[config.mk]
export PLATFORM = asap7
export DESIGN_NAME = trws_sweep_scheduler
export DESIGN_NICKNAME = d
export VERILOG_FILES = /design/src/rtl/trws_sweep_scheduler_pkg.sv /design/src/rtl/trws_addr_fifo.sv /design/src/rtl/trws_sweep_scheduler.sv
export SDC_FILE = /design/constraint.sdc
export NUM_CORES = 1
export LEC_CHECK = 0
export BUFFER_PORTS_ARGS = -buffer_cell BUFx2_ASAP7_75t_R
export CORE_MARGIN = 1
export CORE_UTILIZATION = 55
export CORNER = WC
export CTS_CLUSTER_SIZE = 20
export DETAILED_ROUTE_END_ITERATION = 16
export PLACE_DENSITY = 0.8
export SLEW_MARGIN = 10
export SYNTH_ARGS = -nofsm -noshare
export SYNTH_HDL_FRONTEND = slang
export SYNTH_SLANG_ARGS = --single-unit
[constraint.sdc]
# times in ps, capacitances in fF
create_clock -name clk -period 1240 [get_ports clk]
set_input_delay 124 -clock clk [delete_from_list [all_inputs] [get_ports clk]]
set_output_delay 124 -clock clk [all_outputs]
set_load 2 [all_outputs]
[src/rtl/trws_sweep_scheduler_pkg.sv]
`default_nettype none
// ============================================================================
// Module      : trws_sweep_scheduler_pkg
// Description : Shared FSM states, pass-direction codes and passer latency
//               for the TRW-S sweep scheduler.
// Revision    : 1.0 - initial release
// ============================================================================
package trws_sweep_scheduler_pkg;

    typedef enum logic [2:0] {
        S_IDLE       = 3'd0,
        S_FWD        = 3'd1,
        S_BWD        = 3'd2,
        S_PASS_DRAIN = 3'd3,
        S_DONE       = 3'd4
    } state_t;

    localparam logic c_dir_fwd = 1'b0;
    localparam logic c_dir_bwd = 1'b1;

    // Cycles from a push until the message passer returns its result.
    localparam int c_passer_latency = 8;

endpackage
`default_nettype wire

[src/rtl/trws_addr_fifo.sv]
`default_nettype none
// ============================================================================
// Module      : trws_addr_fifo
// Description : Synchronous FIFO holding {address, direction} of requests
//               in flight in the message passer; combinational head read.
// Revision    : 1.0 - initial release
// ============================================================================
module trws_addr_fifo #(
    parameter int DATA_WIDTH = 17,
    parameter int DEPTH      = 8
) (
    input  logic                    clk,
    input  logic                    rst,
    input  logic                    i_push,
    input  logic                    i_pop,
    input  logic [DATA_WIDTH-1:0]   i_wdata,
    output logic [DATA_WIDTH-1:0]   o_rdata,
    output logic                    o_full,
    output logic                    o_empty,
    output logic [$clog2(DEPTH):0]  o_count
);

    localparam int               c_ptr_w      = $clog2(DEPTH);
    localparam logic [c_ptr_w:0] c_full_count = (c_ptr_w + 1)'(DEPTH);

    logic [DATA_WIDTH-1:0] r_mem [DEPTH];
    logic [c_ptr_w-1:0]    r_wr_ptr;
    logic [c_ptr_w-1:0]    r_rd_ptr;
    logic [c_ptr_w:0]      r_count;
    logic                  w_do_push;
    logic                  w_do_pop;

    assign w_do_push = i_push && (r_count != c_full_count);
    assign w_do_pop  = i_pop && (r_count != '0);

    always_ff @(posedge clk) begin
        if (rst) begin
            r_wr_ptr <= '0;
            r_rd_ptr <= '0;
            r_count  <= '0;
        end else begin
            if (w_do_push) r_wr_ptr <= r_wr_ptr + c_ptr_w'(1);
            if (w_do_pop)  r_rd_ptr <= r_rd_ptr + c_ptr_w'(1);
            case ({w_do_push, w_do_pop})
                2'b10:   r_count <= r_count + (c_ptr_w + 1)'(1);
                2'b01:   r_count <= r_count - (c_ptr_w + 1)'(1);
                default: r_count <= r_count;
            endcase
        end
    end

    always_ff @(posedge clk) begin
        if (w_do_push) r_mem[r_wr_ptr] <= i_wdata;
    end

    assign o_rdata = r_mem[r_rd_ptr];
    assign o_full  = (r_count == c_full_count);
    assign o_empty = (r_count == '0);
    assign o_count = r_count;

endmodule
`default_nettype wire

[src/rtl/trws_sweep_scheduler.sv]
`default_nettype none
// ============================================================================
// Module      : trws_sweep_scheduler
// Description : Issues pixel addresses in alternating forward/backward
//               raster sweeps and matches returning passer results to them.
// Revision    : 1.0 - initial release
// ============================================================================
module trws_sweep_scheduler
    import trws_sweep_scheduler_pkg::*;
#(
    parameter int ADDR_WIDTH = 16,
    parameter int DIM_WIDTH  = 8,
    parameter int ITER_WIDTH = 8,
    parameter int FIFO_DEPTH = 8
) (
    input  logic                  clk,
    input  logic                  rst,
    input  logic                  start,
    input  logic [DIM_WIDTH-1:0]  width_px,
    input  logic [DIM_WIDTH-1:0]  height_px,
    input  logic [ITER_WIDTH-1:0] iterations,
    input  logic                  strict_hazard,
    input  logic                  stall,
    output logic                  push,
    output logic [ADDR_WIDTH-1:0] issue_addr,
    output logic                  issue_dir,
    input  logic                  passer_valid,
    output logic                  wb_en,
    output logic [ADDR_WIDTH-1:0] wb_addr,
    output logic                  wb_dir,
    output logic                  busy,
    output logic                  done,
    output logic                  error,
    output logic [ITER_WIDTH-1:0] iter_count
);

    localparam int c_prod_w = 2 * DIM_WIDTH;
    localparam int c_cnt_w  = $clog2(FIFO_DEPTH) + 1;

    state_t                r_state;
    state_t                w_next_state;
    logic [ADDR_WIDTH-1:0] r_addr;
    logic [ADDR_WIDTH-1:0] r_total;
    logic                  r_dir;
    logic                  r_strict;
    logic                  r_error;
    logic [ITER_WIDTH-1:0] r_iterations;
    logic [ITER_WIDTH-1:0] r_iter_count;

    logic [c_prod_w-1:0]   w_product;
    logic                  w_start_accept;
    logic                  w_zero_run;
    logic                  w_issue_state;
    logic                  w_push;
    logic                  w_pop;
    logic                  w_last_issue;
    logic                  w_drained;
    logic                  w_last_iter;
    logic                  w_full;
    logic                  w_empty;
    logic [c_cnt_w-1:0]    w_count;

    // Only multiply once per run; addresses then come from the counter.
    assign w_product      = {{DIM_WIDTH{1'b0}}, width_px} * {{DIM_WIDTH{1'b0}}, height_px};
    assign w_start_accept = start && (r_state == S_IDLE);
    assign w_zero_run     = (w_product == '0) || (iterations == '0);
    assign w_issue_state  = (r_state == S_FWD) || (r_state == S_BWD);
    assign w_push         = w_issue_state && !stall && !w_full && (!r_strict || (w_count == '0));
    assign w_pop          = passer_valid && !w_empty;
    assign w_last_issue   = (r_state == S_FWD) ? (r_addr == r_total - ADDR_WIDTH'(1))
                                               : (r_addr == '0);
    assign w_drained      = (w_count == '0);
    assign w_last_iter    = ((r_iter_count + ITER_WIDTH'(1)) == r_iterations);

    always_ff @(posedge clk) begin
        if (rst) r_state <= S_IDLE;
        else     r_state <= w_next_state;
    end

    always_comb begin
        w_next_state = r_state;
        case (r_state)
            S_IDLE:       if (start) w_next_state = w_zero_run ? S_DONE : S_FWD;
            S_FWD,
            S_BWD:        if (w_push && w_last_issue) w_next_state = S_PASS_DRAIN;
            S_PASS_DRAIN: if (w_drained) begin
                              if (r_dir == c_dir_fwd) w_next_state = S_BWD;
                              else                    w_next_state = w_last_iter ? S_DONE : S_FWD;
                          end
            S_DONE:       w_next_state = S_IDLE;
            default:      w_next_state = S_IDLE;
        endcase
    end

    always_ff @(posedge clk) begin
        if (rst) begin
            r_addr       <= '0;
            r_total      <= '0;
            r_dir        <= c_dir_fwd;
            r_strict     <= 1'b0;
            r_iterations <= '0;
            r_iter_count <= '0;
            r_error      <= 1'b0;
        end else begin
            r_error <= (r_error && !w_start_accept) || (passer_valid && w_empty);
            if (w_start_accept) begin
                r_total      <= ADDR_WIDTH'(w_product);
                r_iterations <= iterations;
                r_strict     <= strict_hazard;
                r_addr       <= '0;
                r_dir        <= c_dir_fwd;
                r_iter_count <= '0;
            end else begin
                case (r_state)
                    S_FWD: if (w_push && !w_last_issue) r_addr <= r_addr + ADDR_WIDTH'(1);
                    S_BWD: if (w_push && !w_last_issue) r_addr <= r_addr - ADDR_WIDTH'(1);
                    S_PASS_DRAIN: if (w_drained) begin
                        if (r_dir == c_dir_fwd) begin
                            r_dir  <= c_dir_bwd;
                            r_addr <= r_total - ADDR_WIDTH'(1);
                        end else begin
                            r_dir        <= c_dir_fwd;
                            r_addr       <= '0;
                            r_iter_count <= r_iter_count + ITER_WIDTH'(1);
                        end
                    end
                    default: ;
                endcase
            end
        end
    end

    trws_addr_fifo #(
        .DATA_WIDTH (ADDR_WIDTH + 1),
        .DEPTH      (FIFO_DEPTH)
    ) u_addr_fifo (
        .clk     (clk),
        .rst     (rst),
        .i_push  (w_push),
        .i_pop   (w_pop),
        .i_wdata ({r_addr, r_dir}),
        .o_rdata ({wb_addr, wb_dir}),
        .o_full  (w_full),
        .o_empty (w_empty),
        .o_count (w_count)
    );

    assign push       = w_push;
    assign issue_addr = r_addr;
    assign issue_dir  = r_dir;
    assign wb_en      = w_pop;
    assign busy       = (r_state != S_IDLE);
    assign done       = (r_state == S_DONE);
    assign error      = r_error;
    assign iter_count = r_iter_count;

endmodule
`default_nettype wire
==> impl_metrics.env, run 1 <==
export IMPL_wl_m3_um=1690
export IMPL_area_growth_pct=4.56
export IMPL_reg2reg_to="issue_addr[15]"
export IMPL_fin_util=0.580
export IMPL_clkPwrFrac=0.144
export IMPL_grt_pass1_vias=11600
export IMPL_grtUsageTotal=0.0969
export IMPL_multi_input_area_um2=113
export IMPL_whs_path_depth=2
export IMPL_p_sw_frac=0.352
export IMPL_final_layout_size_suffix_gt1_frac=0.406
export IMPL_max_slew_margin_rel=0.194
export IMPL_routedWlPerCell_um=2.01
export IMPL_grt_max_degree=65
export IMPL_critPathKind="in -> reg"
export IMPL_fin_tns_setup_ps=0
export IMPL_clk_pin_slew_ps=23
export IMPL_cts_sinks=203
export IMPL_cts_tree="done"
export IMPL_cts_setup_buffers=0
export IMPL_ant_nets=0
export IMPL_critical_path_max_fanout=9
export IMPL_ff2ff_path_depth=19
export IMPL_syn_nets=1575
export IMPL_yosysTopAreaCell="DFFHQNx1"
export IMPL_cp_data_arrival_time_ps=1230
export IMPL_dr_pass1_iters=4
export IMPL_synth_async_sr_flop_share=0
export IMPL_cts_buffers=25
export IMPL_netSwitchingPower_mw=0.305
export IMPL_pre_cts_ws_ps=3.71
export IMPL_worst_slew_pin_slew_ps=258
export IMPL_netlist_area_leader_share=0.315
export IMPL_root_buffer="BUFx4"
export IMPL_wirelength_um=3350
export IMPL_globalRouteOverflowTotal=0
export IMPL_rrSetupSlack_ps=235
export IMPL_power_density_nw_per_um2=4410
export IMPL_htree_num_levels=1
export IMPL_p_leak_nw=2470
export IMPL_start_util=0.555
export IMPL_syn_area_um2=188
export IMPL_yosys_warnings=1
export IMPL_holdPathEnd="u_addr_fifo.r_wr_ptr[2]"
export IMPL_min_period_ps=1102
export IMPL_cp_start_kind="input port"
export IMPL_ys_types=41
export IMPL_slew_viol_final=0
export IMPL_n_fill_cell=1714
export IMPL_fmax_mhz=907
export IMPL_ir_drop_v=0.00176
export IMPL_intPower_mw=0.559
export IMPL_via_per_inst=7.56
export IMPL_finalCritPeriodShare=0.889
export IMPL_required_ps=1368
export IMPL_clkLatencyLatePin_ps=145
export IMPL_place_congestion=0.558
export IMPL_grt_pass1_wl_um=5470
export IMPL_setup_violations=0
export IMPL_dp_final_hpwl_um=2450
export IMPL_crit_path_end_kind="register"
export IMPL_syn_area_per_cell_um2=0.124
export IMPL_ys_flop_type="DFFHQNx1"
export IMPL_cts_buffer_depth=3
export IMPL_rows=68
export IMPL_yosysMostFrequentCell="NAND2x1"
export IMPL_netlist_instances=1508
export IMPL_core_area_um2=338
export IMPL_synth_area_leaders="DFFHQNx1 (32%), NAND2x1 (9.8%), OA21x2 (8.8%)"
export IMPL_hold_class="in -> reg"
export IMPL_min_from="rst"
export IMPL_via_count=12600
export IMPL_drv_cap=0
export IMPL_die_x_um=20.5
export IMPL_combPwrFrac=0.557
export IMPL_regArea_um2=59.3
export IMPL_ctsResizeCount=0
export IMPL_rsz0062_at_grt="no"
export IMPL_num_io_pins=77
export IMPL_antenna_cells=0
export IMPL_synth_seq_cells=203
export IMPL_setup_ws_ps=138
export IMPL_die_y_um=20.5
export IMPL_cts_hold_buffers=0
export IMPL_report_power_total_mw=0.866
export IMPL_drc=0
export IMPL_drt_iter0_drc=215
export IMPL_synthTopCellsByCount="NAND2x1 (211), DFFHQNx1 (203), INVx1 (163)"
export IMPL_worstReg2RegStart="r_state[1]"
export IMPL_ys_seq_area_frac=0.315
export IMPL_nets=1582
export IMPL_wl_m4_um=292
export IMPL_io_buffers=76
export IMPL_seq_power_share=0.300
export IMPL_finalHoldViolations=0
export IMPL_outcome="finished clean"
export IMPL_skew_ps=15.1
export IMPL_dieArea_um2=419
export IMPL_wl_m2_um=1300
cell families (layout without fill, tap and decap cells):
kind of cell	Yosys count	count (layout)	share of synthesized area
AO/OA/AOI/OAI	366	366	0.216
XOR/XNOR	112	112	0.0959
buffers and inverters	280	303	0.0848
flip-flops	203	203	0.315
AND/OR/NAND/NOR	495	495	0.238
adder cells (fa/ha/maj)	52	52	0.0507
critical path, cell delays in order:
cell      delay [ps]
BUFx2             37
AND2x2            42
FAx1              72
INVx1             34
FAx1              64
INVx1             29
FAx1              92
INVx1             28
FAx1             199
MAJx2             85
AND2x2            41
NAND2x1           28
AOI211x1          36
OR3x1             58
AO31x2            35
OA221x2           59
OR4x1             61
OA211x2           54
OA221x2           50
final cells by class:
| cell class | count | share of cell area |
|---|---|---|
| Sequential cell | 203 | 0.302 |
| Tap cell | 136 | 0.0202 |
| Clock buffer | 42 | 0.0311 |
| Clock inverter | 1 | 0.000594 |
| Inverter | 165 | 0.0370 |
| Timing Repair Buffer | 95 | 0.0355 |
| Multi-Input combinational cell | 1025 | 0.574 |
per-layer routing:
| metal | vias to the layer above | share of wire | GRT usage |
|---|---|---|---|
| M1 | 4909 | - | - |
| M2 | 7019 | 0.39 | 0.231 |
| M3 | 607 | 0.50 | 0.205 |
| M4 | 72 | 0.087 | 0.0185 |
| M5 | 0 | 0.021 | 0.0143 |
| M6 | 0 | 0 | 0 |
| M7 | - | 0 | 0 |
registers in the layout, indices dropped and copies added, names as in the netlist, named ones only:
name,count
issue_dir,1
u_addr_fifo.o_count,4
r_total,16
u_addr_fifo.r_rd_ptr,3
r_iterations,8
iter_count,8
r_state,3
r_strict,1
error,1
issue_addr,16
u_addr_fifo.r_wr_ptr,3
u_addr_fifo.r_mem,136
power by group through the flow:
| stage | Sequential (mW) | Clock [mW] | Combinational [mW] |
|---|---|---|---|
| after floorplan | 0.250 | 0 | 0.438 |
| after global placement | 0.264 | 0 | 0.476 |
| after detailed placement | 0.265 | 0 | 0.479 |
| after CTS | 0.259 | 0.126 | 0.481 |
| after global routing | 0.262 | 0.131 | 0.504 |
| final | 0.259 | 0.124 | 0.482 |
worst max path at each step:
stage          cells past startpoint    startpoint    endpoint  slack (ps)
5_1_grt                           19  height_px[6]  r_state[0]         106
6_report                          19  height_px[6]  r_state[0]         138
4_1_cts                           19  height_px[6]  r_state[0]         145
2_1_floorplan                     20  height_px[6]  r_state[0]          79
3_3_place_gp                      19  height_px[6]  r_state[0]          20
3_5_place_dp                      19  height_px[6]  r_state[0]           4
metrics by stage:
step                      cells  instance area [um2]  hold slack, ps
after global placement     1624                  190            88.2
final                      1667                  196            12.8
after floorplan            1508                  188            83.8
after global routing       1667                  196            5.33
after detailed placement   1624                  190            89.0
after CTS                  1667                  196            8.70
placed cells by master, fill, tap and decap left out, types with 3 or more instances in the layout:
master / n
NOR2x1: 16
AND4x1: 17
OAI22x1: 14
AOI21x1: 3
DFFHQNx1: 201
AO21x1: 58
NAND2x1: 211
AND5x1: 4
AO22x1: 15
AND2x2: 85
AND3x2: 9
BUFx4: 3
AO221x1: 16
OA21x2: 161
INVx2: 3
FAx1: 37
OR2x2: 34
OA211x2: 57
OAI21x1: 28
BUFx10: 3
AOI211x1: 3
BUFx4f: 7
BUFx8: 22
AND3x1: 44
AO32x1: 5
XNOR2x2: 96
MAJx2: 15
NOR3x1: 3
INVx1: 162
BUFx2: 101
XOR2x2: 14
OR4x1: 17
OR3x1: 49
(Power assumes the default switching activity.)
==> run 2, diff against run 1 <==
--- a/config.mk
+++ b/config.mk
@@ -5,12 +5,14 @@
 export SDC_FILE = /design/constraint.sdc
 export NUM_CORES = 1
 export LEC_CHECK = 0
+export ABC_AREA = 1
 export BUFFER_PORTS_ARGS = -buffer_cell BUFx2_ASAP7_75t_R
 export CORE_MARGIN = 1
 export CORE_UTILIZATION = 55
 export CORNER = WC
 export CTS_CLUSTER_SIZE = 20
 export DETAILED_ROUTE_END_ITERATION = 16
+export GPL_TIMING_DRIVEN = 0
 export PLACE_DENSITY = 0.8
 export SLEW_MARGIN = 10
 export SYNTH_ARGS = -nofsm -noshare
==> impl_metrics.env, run 2 <==
export IMPL_layout_common_cells="INVx1 (218), DFFHQNx1 (203), AO21x1 (171), NAND2x1 (171), BUFx2 (167)"
export IMPL_num_io_pins=77
export IMPL_start_util=0.558
export IMPL_grt_pass1_vias=12800
export IMPL_crit_path_end_kind="register"
export IMPL_io_buffers=61
export IMPL_rrSetupSlack_ps=152
export IMPL_dr_pass1_iters=4
export IMPL_rsz0062_at_grt="no"
export IMPL_syn_area_per_cell_um2=0.120
export IMPL_die_x_um=21.1
export IMPL_cts_buffers=25
export IMPL_grt_pass1_wl_um=6420
export IMPL_synth_xor_area_share=0.0614
export IMPL_synthTopCellsByCount="INVx1 (218), DFFHQNx1 (203), AO21x1 (171), NAND2x1 (171), OA21x2 (132)"
export IMPL_critPathKind="reg -> reg"
export IMPL_hold_slack_ps=13.0
export IMPL_outcome="finished clean"
export IMPL_cts_tree="done"
export IMPL_cp_data_arrival_time_ps=1202
export IMPL_final_layout_size_suffix_gt1_frac=0.314
export IMPL_root_buffer="BUFx4"
export IMPL_synth_simple_area_share=0.235
export IMPL_synth_seq_cells=203
export IMPL_grt_max_degree=14
export IMPL_synth_area_leaders="DFFHQNx1 (29%), AO21x1 (7.4%), NAND2x1 (7.4%)"
export IMPL_synth_fa_ha_area_frac=0.0395
export IMPL_netlist_area_leader_share=0.294
export IMPL_yosysTopAreaCell="DFFHQNx1"
export IMPL_ant_nets=0
export IMPL_core_area_um2=360
export IMPL_ys_types=41
export IMPL_reg2reg_to="issue_addr[15]"
export IMPL_clk_pin_slew_ps=24
export IMPL_via_per_inst=7.23
export IMPL_ctsResizeCount=0
export IMPL_yosys_warnings=1
export IMPL_crit_end="issue_addr[15]"
export IMPL_largest_reg_flops=136
export IMPL_finalHoldViolations=0
export IMPL_wirelength_um=4030
export IMPL_die_y_um=21.1
export IMPL_syn_nets=1737
export IMPL_cts_sinks=203
export IMPL_netlist_instances=1670
export IMPL_globalRouteOverflowTotal=0
export IMPL_routedWlPerCell_um=2.11
export IMPL_via_count=13800
export IMPL_worst_slew_pin_slew_ps=189
export IMPL_synth_comb_area_leader="compound AO/OA/AOI/OAI gates"
export IMPL_cp_start_kind="register"
export IMPL_syn_area_um2=201
export IMPL_clkLatencyLatePin_ps=148
export IMPL_drt_iter0_drc=220
export IMPL_htree_num_levels=1
export IMPL_grtUsageTotal=0.110
export IMPL_hold_class="in -> reg"
export IMPL_setup_violations=0
export IMPL_fin_util=0.598
export IMPL_p_leak_nw=2670
export IMPL_min_period_ps=1088
export IMPL_power_density_nw_per_um2=3890
export IMPL_cts_hold_buffers=0
export IMPL_drc=0
export IMPL_crit_start="r_state[1]"
export IMPL_layout_commonest_cell="INVx1"
export IMPL_report_power_total_mw=0.839
export IMPL_max_slew_margin_rel=0.409
export IMPL_place_congestion=0.583
export IMPL_highest_layer="M5"
export IMPL_slew_viol_final=0
export IMPL_cts_setup_buffers=0
export IMPL_ys_flop_type="DFFHQNx1"
export IMPL_n_fill_cell=1812
export IMPL_nets=1825
export IMPL_critical_path_max_fanout=12
export IMPL_fmax_mhz=919
export IMPL_yosysMostFrequentCell="INVx1"
export IMPL_rows=70
export IMPL_synth_compound_area_frac=0.270
export IMPL_wl_m2_um=1430
export IMPL_top_register="u_addr_fifo.r_mem"
export IMPL_wl_m3_um=2080
export IMPL_fin_tns_setup_ps=0
export IMPL_antenna_cells=0
export IMPL_ff2ff_path_depth=21
export IMPL_area_growth_pct=7.15
export IMPL_wl_m4_um=410
export IMPL_dp_final_hpwl_um=3200
export IMPL_skew_ps=13.2
export IMPL_worstReg2RegStart="r_state[1]"
export IMPL_cts_buffer_depth=3
export IMPL_ir_drop_v=0.00134
export IMPL_synth_async_sr_flop_share=0
export IMPL_finalCritPeriodShare=0.877
export IMPL_required_ps=1355
export IMPL_dieArea_um2=446
export IMPL_ys_seq_area_frac=0.294
export IMPL_drv_cap=0
==> run 2: cell count changes after synthesis, moves of 40 or more <==
cell | before | now
XNOR2x2 | 96 | 11
AOI21x1 | 3 | 75
OAI21x1 | 28 | 77
OA211x2 | 57 | 3
INVx1 | 163 | 218
NOR2x1 | 16 | 125
AO21x1 | 58 | 171
NAND2x1 | 211 | 171
XOR2x2 | 14 | 66
==> run 2: kinds of logic after synthesis <==
group / after synthesis
flops: 203
simple gates: 483
compound gates: 518
buf+inv: 349
xor+xnor: 77
fa+ha+maj: 40
==> run 2: critical path, cell delays in order, from the launching register on <==
cell and delay [ps]:
DFFHQNx1 96, INVx1 36, AND3x1 31, BUFx3 41, BUFx2 61, BUFx2 72, FAx1 77, AOI21x1 40
AO32x1 54, BUFx2 34, FAx1 50, INVx1 36, AO221x1 67, AOI21x1 29, FAx1 38, FAx1 69
NOR2x1 34, AO32x1 53, XOR2x2 49, AO22x1 38, NAND3x1 20, AOI21x1 21
==> run 2: through the flow <==
step           std cells  area, um2  worst slack [ps]
2_1_floorplan       1670        201               196
3_3_place_gp        1871        210               147
3_5_place_dp        1871        210               133
4_1_cts             1912        216               161
5_1_grt             1912        216               120
6_report            1912        216               152
==> run 2: power by group <==
| group | switching [mW] | internal [mW] |
|---|---|---|
| registers | 0.0256 | 0.211 |
| clock network | 0.0541 | 0.0655 |
| logic | 0.263 | 0.217 |
==> run 2: worst min-delay path by stage <==
stage,startpoint,endpoint,depth (start not counted)
after detailed placement,u_addr_fifo.r_mem[3][3],u_addr_fifo.r_mem[3][3],2
after global placement,u_addr_fifo.r_mem[2][3],u_addr_fifo.r_mem[2][3],2
after floorplan,u_addr_fifo.r_mem[2][3],u_addr_fifo.r_mem[2][3],2
after CTS,iterations[4],r_iterations[4],2
after global routing,iterations[3],r_iterations[3],2
final,iterations[4],r_iterations[4],2
==> run 2: layout make-up <==
| type | instances | area [um2] | share of cell area |
|---|---|---|---|
| buffer | 122 | 9.91 | 0.0460 |
| clock buffer | 39 | 5.61 | 0.0260 |
| clock inverter | 2 | 0.233 | 0.00108 |
| inverter | 227 | 10.2 | 0.0473 |
| multi-input combinational | 1118 | 122 | 0.565 |
| sequential | 203 | 59.2 | 0.275 |
| tap | 140 | 4.08 | 0.0189 |
| timing repair buffer | 61 | 4.45 | 0.0206 |
==> run 2: metal layers <==
metal  vias to the layer above  track usage
M1                        5472            -
M2                        7521        0.248
M3                         735        0.237
M4                         101       0.0197
M5                           0       0.0233
M6                           0            0
M7                           -            0
==> run 3, diff against run 2 <==
==> constraint.sdc (replaced) <==
# times in ps, capacitances in fF
create_clock -name clk -period 1240 [get_ports clk]
set_input_delay 0 -clock clk [delete_from_list [all_inputs] [get_ports clk]]
set_output_delay 0 -clock clk [all_outputs]
set_load 2 [all_outputs]
==> impl_metrics.env, run 3 (synthesis gave the netlist of run 2 again) <==
export IMPL_outcome="finished clean"
export IMPL_cts_sinks=203
export IMPL_core_area_um2=360
export IMPL_dr_pass1_iters=4
export IMPL_finalHoldViolations=0
export IMPL_grt_pass1_vias=13200
export IMPL_combPwrFrac=0.578
export IMPL_finalCritPeriodShare=0.876
export IMPL_netSwitchingPower_mw=0.345
export IMPL_seq_power_share=0.280
export IMPL_via_per_inst=7.17
export IMPL_crit_path_end_kind="register"
export IMPL_routedWlPerCell_um=2.10
export IMPL_top_register="u_addr_fifo.r_mem"
export IMPL_layout_commonest_cell="BUFx2"
export IMPL_io_buffers=61
export IMPL_ir_drop_v=0.00134
export IMPL_via_count=14300
export IMPL_fin_util=0.614
export IMPL_final_layout_size_suffix_gt1_frac=0.342
export IMPL_rsz0062_at_grt="no"
export IMPL_p_leak_nw=2760
export IMPL_min_from="height_px[1]"
export IMPL_hold_class="in -> reg"
export IMPL_nets=1902
export IMPL_cts_buffer_depth=3
export IMPL_wirelength_um=4190
export IMPL_clk_pin_slew_ps=24
export IMPL_start_util=0.558
export IMPL_slew_viol_final=0
export IMPL_intPower_mw=0.498
export IMPL_hold_slack_ps=18.2
export IMPL_drc=0
export IMPL_cts_tree="done"
export IMPL_post_dp_cell_area_um2=210
export IMPL_layoutNonFillerInstCount=1989
export IMPL_max_slew_margin_rel=0.416
export IMPL_ff2ff_path_depth=21
export IMPL_reg2reg_to="issue_addr[15]"
export IMPL_clkPwrFrac=0.142
export IMPL_layout_common_cells="BUFx2 (244), INVx1 (218), DFFHQNx1 (203)"
export IMPL_cp_data_arrival_time_ps=1200
export IMPL_stdcell_area_um2=221
export IMPL_worstReg2RegStart="r_state[1]"
export IMPL_globalRouteOverflowTotal=0
export IMPL_drv_cap=0
export IMPL_setup_violations=0
export IMPL_root_buffer="BUFx4"
export IMPL_power_density_nw_per_um2=3830
export IMPL_rrSetupSlack_ps=154
export IMPL_die_x_um=21.1
export IMPL_critPathKind="reg -> reg"
export IMPL_rows=70
export IMPL_ant_nets=0
export IMPL_dieArea_um2=446
export IMPL_pre_cts_ws_ps=172
export IMPL_cp_start_kind="register"
export IMPL_die_y_um=21.1
export IMPL_report_power_total_mw=0.846
export IMPL_cts_buffers=25
export IMPL_setup_ws_ps=154
export IMPL_grt_pass1_wl_um=6650
export IMPL_p_sw_frac=0.408
export IMPL_largest_reg_flops=136
export IMPL_drt_iter0_drc=228
export IMPL_skew_ps=14.1
export IMPL_crit_start="r_state[1]"
export IMPL_critical_path_max_fanout=12
export IMPL_area_growth_pct=9.94
export IMPL_post_place_cells=1871
export IMPL_num_io_pins=77
export IMPL_place_congestion=0.583
export IMPL_grt_max_degree=14
export IMPL_grtUsageTotal=0.114
export IMPL_required_ps=1353
export IMPL_fmax_mhz=920
export IMPL_min_period_ps=1086
export IMPL_worst_slew_pin_slew_ps=187
export IMPL_fin_tns_setup_ps=0
export IMPL_htree_num_levels=1
export IMPL_dp_final_hpwl_um=3200
export IMPL_clkLatencyLatePin_ps=147
export IMPL_antenna_cells=0
export IMPL_crit_end="issue_addr[15]"
-- run 3: per-layer routing --
layer,vias up,share of wire,wire [um],global-route usage
M5,0,0.031,130,0.0264
M3,782,0.52,2180,0.249
M1,5628,-,-,-
M2,7730,0.35,1470,0.253
M4,121,0.097,405,0.0191
M7,-,0,0,0
M6,0,0,0,0
-- run 3: worst max-delay path: stages (launching register included) --
cell and delay [ps]:
DFFHQNx1 96, INVx1 36, AND3x1 31, BUFx3 41
BUFx2 60, BUFx2 72, FAx1 76, AOI21x1 40
AO32x1 54, BUFx2 34, FAx1 49, INVx1 36
AO221x1 68, AOI21x1 30, FAx1 38, FAx1 69
NOR2x1 34, AO32x1 53, XOR2x2 49, AO22x1 38
NAND3x1 20, AOI21x1 21
-- run 3: area by class of cell --
| class | count | area [um2] |
|---|---|---|
| fill | 1771 | 139 |
| multi-input combinational | 1118 | 122 |
| sequential | 203 | 59.2 |
| inverter | 227 | 10.2 |
| timing repair buffer | 138 | 10.1 |
| buffer | 122 | 9.91 |
| clock buffer | 39 | 5.61 |
| tap | 140 | 4.08 |
| clock inverter | 2 | 0.233 |
-- run 3: how the worst min path moves through the flow --
stage | to | cells past startpoint | slack [ps]
finish | r_total[1] | 7 | 18
global route | r_total[2] | 6 | 14
CTS | r_total[1] | 6 | 14
detailed placement | r_iterations[4] | 2 | 42
global placement | r_iterations[3] | 2 | 41
floorplan | r_strict | 1 | 14
-- run 3: repair_timing --
action / in CTS / in global routing
hold buffers: 77 / 0
endpoints found under the hold margin: 48 / 0
gates resized for setup: 0 / 0
setup buffers: 0 / 0
-- run 3: power groups by stage --
stage               logic (mW)  clock network (mW)  registers (mW)
floorplan                0.423                   0           0.239
global placement         0.476                   0           0.242
detailed placement       0.482                   0           0.242
CTS                      0.489               0.120           0.237
global route             0.512               0.126           0.239
finish                   0.489               0.120           0.237
